===== config.mk =====
export PLATFORM = ihp-sg13g2
export DESIGN_NAME = mem_arbiter
export DESIGN_NICKNAME = d
export VERILOG_FILES = /design/src/rtl/mem_arbiter.sv
export SDC_FILE = /design/constraint.sdc
export NUM_CORES = 1
export LEC_CHECK = 0
export ABC_AREA = 1
export BUFFER_PORTS_ARGS = -buffer_cell sg13g2_buf_2
export CAP_MARGIN = 40
export CORE_ASPECT_RATIO = 0.8
export CORE_MARGIN = 18
export CORE_UTILIZATION = 38
export CTS_CLUSTER_DIAMETER = 120
export CTS_CLUSTER_SIZE = 6
export DETAILED_ROUTE_END_ITERATION = 6
export GPL_ROUTABILITY_DRIVEN = 0
export PLACE_DENSITY = 0.92
export SYNTH_ARGS = -nofsm -noshare
export SYNTH_HDL_FRONTEND = slang
export SYNTH_SLANG_ARGS = --single-unit

===== constraint.sdc =====
create_clock -name CLK -period 3.3 [get_ports CLK]
set_clock_uncertainty 0.2 [all_clocks]
set_input_delay 0.165 -clock CLK [delete_from_list [all_inputs] [get_ports CLK]]
set_output_delay 0.165 -clock CLK [all_outputs]
set_load 0.03 [all_outputs]

===== src/rtl/mem_arbiter.sv =====
// mem_arbiter: arbitrates the single RAM port between the icache and dcache.
// The dcache has priority. A starvation guard forces an icache grant after
// STARVE_LIMIT consecutive dcache grants that were taken while the icache
// was waiting.
//
// Ports:
//   CLK, RST              clock, synchronous active-high reset
//   iREN, iaddr           icache read request (level) and word address
//   ihit, iload           icache completion pulse and read data
//   dREN, dWEN            dcache read/write requests (level)
//   daddr, dstore         dcache word address and write data
//   dhit, dload           dcache completion pulse and read data
//   ramREN, ramWEN        RAM read/write strobes
//   ramaddr, ramstore     RAM address and write data
//   ramload, ramstate     RAM read data and status (FREE/BUSY/ACCESS/ERROR)
//   owner                 current grant: 0 none, 1 icache, 2 dcache
//   err_count             saturating count of RAM ERROR responses
module mem_arbiter #(
    parameter int unsigned STARVE_LIMIT = 4,
    parameter int unsigned ERR_W        = 8
) (
    input  logic             CLK,
    input  logic             RST,
    input  logic             iREN,
    input  logic [31:0]      iaddr,
    output logic             ihit,
    output logic [31:0]      iload,
    input  logic             dREN,
    input  logic             dWEN,
    input  logic [31:0]      daddr,
    input  logic [31:0]      dstore,
    output logic             dhit,
    output logic [31:0]      dload,
    output logic             ramREN,
    output logic             ramWEN,
    output logic [31:0]      ramaddr,
    output logic [31:0]      ramstore,
    input  logic [31:0]      ramload,
    input  logic [1:0]       ramstate,
    output logic [1:0]       owner,
    output logic [ERR_W-1:0] err_count
);

    // Encodings chosen so that owner is simply the state value.
    typedef enum logic [1:0] {
        StIdle = 2'd0,
        StIsvc = 2'd1,
        StDsvc = 2'd2
    } state_e;

    localparam logic [1:0] RamAccess = 2'd2;
    localparam logic [1:0] RamError  = 2'd3;
    localparam logic [3:0] StarveMax = 4'(STARVE_LIMIT);

    state_e           r_state;
    state_e           w_state_d;
    logic [3:0]       r_starve_cnt;
    logic [3:0]       w_starve_d;
    logic [ERR_W-1:0] r_err_count;
    logic             w_err_inc;
    logic             w_dreq;

    assign w_dreq = dREN | dWEN;

    always_ff @(posedge CLK) begin
        if (RST) begin
            r_state      <= StIdle;
            r_starve_cnt <= 4'd0;
            r_err_count  <= '0;
        end else begin
            r_state      <= w_state_d;
            r_starve_cnt <= w_starve_d;
            if (w_err_inc && (r_err_count != '1)) begin
                r_err_count <= r_err_count + ERR_W'(1);
            end
        end
    end

    always_comb begin
        w_state_d  = r_state;
        w_starve_d = r_starve_cnt;
        w_err_inc  = 1'b0;
        ihit       = 1'b0;
        iload      = 32'd0;
        dhit       = 1'b0;
        dload      = 32'd0;
        ramREN     = 1'b0;
        ramWEN     = 1'b0;
        ramaddr    = 32'd0;
        ramstore   = 32'd0;

        unique case (r_state)
            StIdle: begin
                if (!iREN) begin
                    w_starve_d = 4'd0;
                end
                if (w_dreq && !(iREN && (r_starve_cnt == StarveMax))) begin
                    w_state_d = StDsvc;
                    if (iREN) begin
                        w_starve_d = r_starve_cnt + 4'd1;
                    end
                end else if (iREN) begin
                    w_state_d  = StIsvc;
                    w_starve_d = 4'd0;
                end
            end

            StIsvc: begin
                // Requester withdrew: strobes drop now, no hit, back to idle.
                if (!iREN) begin
                    w_state_d = StIdle;
                end else begin
                    ramREN  = 1'b1;
                    ramaddr = iaddr;
                    if (ramstate == RamAccess) begin
                        ihit      = 1'b1;
                        iload     = ramload;
                        w_state_d = StIdle;
                    end else if (ramstate == RamError) begin
                        w_err_inc = 1'b1;
                    end
                end
            end

            StDsvc: begin
                if (!w_dreq) begin
                    w_state_d = StIdle;
                end else begin
                    ramaddr  = daddr;
                    ramstore = dstore;
                    // Write takes precedence when both request lines are up.
                    ramWEN   = dWEN;
                    ramREN   = !dWEN;
                    if (ramstate == RamAccess) begin
                        dhit      = 1'b1;
                        dload     = dWEN ? 32'd0 : ramload;
                        w_state_d = StIdle;
                    end else if (ramstate == RamError) begin
                        w_err_inc = 1'b1;
                    end
                end
            end

            default: begin
                w_state_d = StIdle;
            end
        endcase
    end

    assign owner     = r_state;
    assign err_count = r_err_count;

endmodule

### Word-level counts from Yosys, hierarchy flattened

Cells that the tools add are included.

* flip-flop bits (word level): 14
* latch bits: 0
* RAM bits: 0
* bits in read-only memories: 0
* output and inout bits: 142
* logic and storage cells: 54
* memories: 0

* add/subtract/negate cells: 2
* multipliers: 0
* divide/modulo/power cells: 0
* magnitude comparators: 0
* equal/unequal tests: 7
* shifts and indexed selects: 0
* mux-type cells: 35
* bitwise gates (word level): 1
* reductions and logical operators: 6

Operators with widths (number)
* two-way mux 32 bit: 11
* one-hot mux 32 bit (2 select lines): 1
* two-way mux 1 bit: 13
* two-way mux 2 bit: 5
* adder 8 x 1 -> 8 bit, second input constant: 1
* two-way mux 4 bit: 2
* inequality test 8 bit, second input constant: 1
* == test 2 bit, second input constant: 3
* one-hot mux 2 bit (3 select lines): 1
* adder 4 x 1 -> 4 bit, second input constant: 1
* == test 4 x 3 -> 1 bit, second input constant: 1
* one-hot mux 1 bit (2 select lines): 2
* logical AND 1 bit: 3
* inequality test 3 bit, second input constant: 1
* == test 2 x 1 -> 1 bit, second input constant: 1
* logical NOT 1 bit: 2
* logical NOT 2 bit: 1
* OR 1 bit: 1

### Logic depth before layout (Yosys ltp)

* depth after elaboration: 6
* mapped depth: 9
* gate-level depth less buffers: 9

### Worst setup path after synthesis

Ideal clock, no wire load.

* path kind: flip-flop to output port
* start: register r_state[0] (netlist: owner[0])
* end: output iload[10]
* data arrival time: 1.117 ns
* data required time: 2.935 ns
* slack: 1.818 ns
* cell stages (with the launch flop): 8
* path buffers: 1
* path through: dfrbpq_1 > nand2b_1 > nor2_2 > inv_1 > nor2_2 > inv_2 > buf_4 > nor2_1

* cells in the longest elaborated chain, start to end: 2

RTL lines
* from (decl): line 55 `state_e r_state;`
* from (signal assigned): line 67 `r_state <= StIdle;`
* from (signal assigned): line 71 `r_state <= w_state_d;`
* == test 2 x 1 -> 1 bit: line 92 `unique case (r_state)`
* two-way mux 32 bit: line 92
* to (decl): line 27 `output logic [31:0] iload,`

Every way passes these cells.

### Worst setup path in the final report

* start: register r_state[0] (netlist: owner[0])
* end: output dload[5]

* cells in the longest elaborated chain, start to end: 2

RTL lines
* == test 2 bit: line 92
* two-way mux 32 bit: line 92
* to (decl): line 33 `output logic [31:0] dload,`

Every way passes these cells.

==> impl_results.md <==
* Max-fanout violation count at 0
* PnR worst setup slack at 1500 ps
* Pins Over Slew Limit at 0
* Vias at 3202
* Die area at roughly 17000 um2
* Power share of the combinational group at 44.5%
* First-pass GRT wire length at ~22000 um
* Worst skew pair latency at between 150 and 200 ps
* Crit Path Category: reg -> out
* Clock transition at the registers of the reported paths at around 50 ps
* Hold path start: iREN
* Main flop type after synthesis: dfrbpq_1
* IO buf count at about 280
* Mapped cell area at approximately 3400 um2
* Worst EP arrival at 1430 ps
* Post-DP HPWL at about 14000 um
* Outcome: complete, but fails checks
* Cts hold-fix bufs at 0
* Clock buffer count from CTS at 3
* Die width at between 100 and 150 um
* Sequential power share at approximately 43%
* Longest Clk Path Bufs at 2
* Switching Share at between 30% and 40%
* Synth Instances at 360
* DRC at 0
* Crit path time final at 1800 ps
* Share of cells above drive strength 1 at 43.8%
* DR iter-0 viols at 160
* Diodes inserted at 0
* Period utilization at a little over half
* Failing checks: hold timing
* # setup viols final at 0
* Die height at between 100 and 150 um
* Via/cell ratio at about 4.9
* Clock sinks at 14
* Post-DP Area at between 5000 and 6000 um2
* Seq/Total Area, Yosys at around a fifth
* Flop2flop setup slack at about 2000 ps
* Wl on Metal2 at between 8000 and 9000 um
* Synth area leaders: dfrbpq_1, nor2_1, inv_1, nand2_1, nor2b_1
* Syn. warnings at 1
* Initial Utilization at roughly two fifths
* Final Hold Violating Endpoints at 1
* Tap cells at 0
* Startpoint types: register
* Reg-to-Reg End: err_count[6]
* Worst slew pin tran at 221 ps
* Root buf cell: buf_4
* Detailed Routing Iterations Pass 1 at 5
* Grt ovf at 0
* Post-route ant nets at 0
* Power Dens Cells at between 90 and 100 nW/um2
* Metal3 WL at 7010 um
* Worst reg2reg startpoint: owner[0]
* RSZ-0062 raised after global routing: false
* Synth unique cells at 26
* Worst-case reg-to-reg path depth at 10
* Biggest area consumer among synthesized cells: dfrbpq_1
* Metal4 WL post-DR at just under 700 um
* Setup crit end: dload[5]
* Setup TNS at 0 ps
* Postcts setup bufs at 0
* Clk pwr share at between 10% and 20%
* MaxCap Viol Count at 0
* Largest net degree at the start of global routing at 9
* Crit path max fanout at 7
* Pre-CTS setup slack at ~1700 ps
* Setup crit end kind: output port
* Switching pwr at approximately 0.18 mW
* Post-layout util at 68.9%
* I/O pin count at approximately 280
* Post-synth top area share at 20.4%
* Hold slack at -2.14 ps
* Antenna violations before repair at 0
* Post-CTS sizing at 0
* Tot GR Track Use at 11.9%
* WL final at ~16000 um
* Filler cells at 490
* DR WL/cell at 23.9 um
* Internal at roughly 0.37 mW
* Core area at 8700 um2
* Lkg Pwr at about 210 nW
* CTS tree: built
* Syn avg cell area at about 9.3 um2
* H-tree depth at 1
* Design Area, Final at 6000 um2
* Slew headroom at about nine tenths
* Req. time, crit path at between 2000 and 3000 ps
* Critical Path Source: owner[0]
* Number of synthesized register bits at 14
* Maximum clock frequency at approximately 0.56 GHz
* Peak supply drop at around 0.76 mV
* Final nets at about 800
* Synth-to-Final Area Change at 78.4%
* Most frequent cell after synthesis: nor2_1
* Hold Path Class: in -> reg
* Top cells by instance count after synthesis: nor2_1, inv_1, nand2_1, nor2b_1, o21ai_1
* Std cell rows at 22
* Number of global-route vias before repair at 2933
[placed cells by master, fill, tap and decap left out]
cell / count
nand2b_1: 6
inv_2: 1
buf_1: 26
xnor2_1: 3
nor4_1: 1
inv_1: 78
nor2_1: 83
o21ai_1: 34
xor2_1: 1
nor3_2: 1
dfrbpq_1: 14
a21oi_1: 12
a22oi_1: 1
and2_1: 2
nand3_1: 11
inv_4: 1
nand4_1: 1
nor2_2: 4
nand2_1: 47
buf_4: 3
nand2_2: 2
buf_2: 276
tiehi: 14
nor2b_1: 34
nor3_1: 2
[flip-flops by register name (all words and copies together), names as in the netlist]
register	cells
err_count	8
owner	2
r_starve_cnt	4
[worst max-delay path, cell delays in order, from the launching register on]
cell	delay (ps)
dfrbpq_1	220
inv_4	40
nand2_2	70
nor2_2	100
nand3_1	160
buf_1	160
buf_1	150
buf_1	140
nor2_1	80
buf_2	130
[worst min-delay path by stage]
stage | to | slack [ps] | cells after the start
finish | r_starve_cnt[0] | -2 | 3
global route | r_starve_cnt[0] | 20 | 3
CTS | r_starve_cnt[0] | 0.1 | 3
detailed placement | err_count[3] | 110 | 2
global placement | err_count[3] | 100 | 2
floorplan | r_starve_cnt[0] | 90 | 2
[layout make-up]
cell class                      count  area, um2  area share [%]
Clock buffer                        3       43.5           0.726
Multi-Input combinational cell    245       2030            33.9
Sequential cell                    14        686            11.4
Inverter                           80        443            7.38
Tie cell                           14        102            1.69
Timing Repair Buffer              302       2690            44.9
[routing by layer]
metal,share of wire (%),track usage [%],up-vias
Metal1,-,-,1649
Metal2,51,31.4,1435
Metal3,45,17.9,118
Metal4,4.3,0,0
Metal5,0,0,-
[stage by stage]
step,power (mW),hold WS [ps],cells
floorplan,0.371,91.2,373
global placement,0.479,105,655
detailed placement,0.485,109,655
CTS,0.553,0.141,658
global route,0.576,23.7,658
finish,0.552,-2.14,658
[power by group through the flow]
stage               registers [mW]  logic, mW  clock network, mW
floorplan                    0.243      0.127                  0
global placement             0.241      0.238                  0
detailed placement           0.241      0.244                  0
CTS                          0.238      0.245             0.0705
global route                 0.238      0.263             0.0753
finish                       0.238      0.246             0.0686
[cells by family (layout without fill, tap and decap cells)]
logic type	count (synthesis)	after routing	synth area share, %
AOI/OAI and AO/OA	47	47	12.7
other	1	14	0.216
DFF	14	14	20.4
xor gates and xnor gates	4	4	1.73
and+or+nand+nor	194	194	46.0
buffers and inverters	100	385	18.9
No activity file was read; power rests on OpenSTA's default activity.
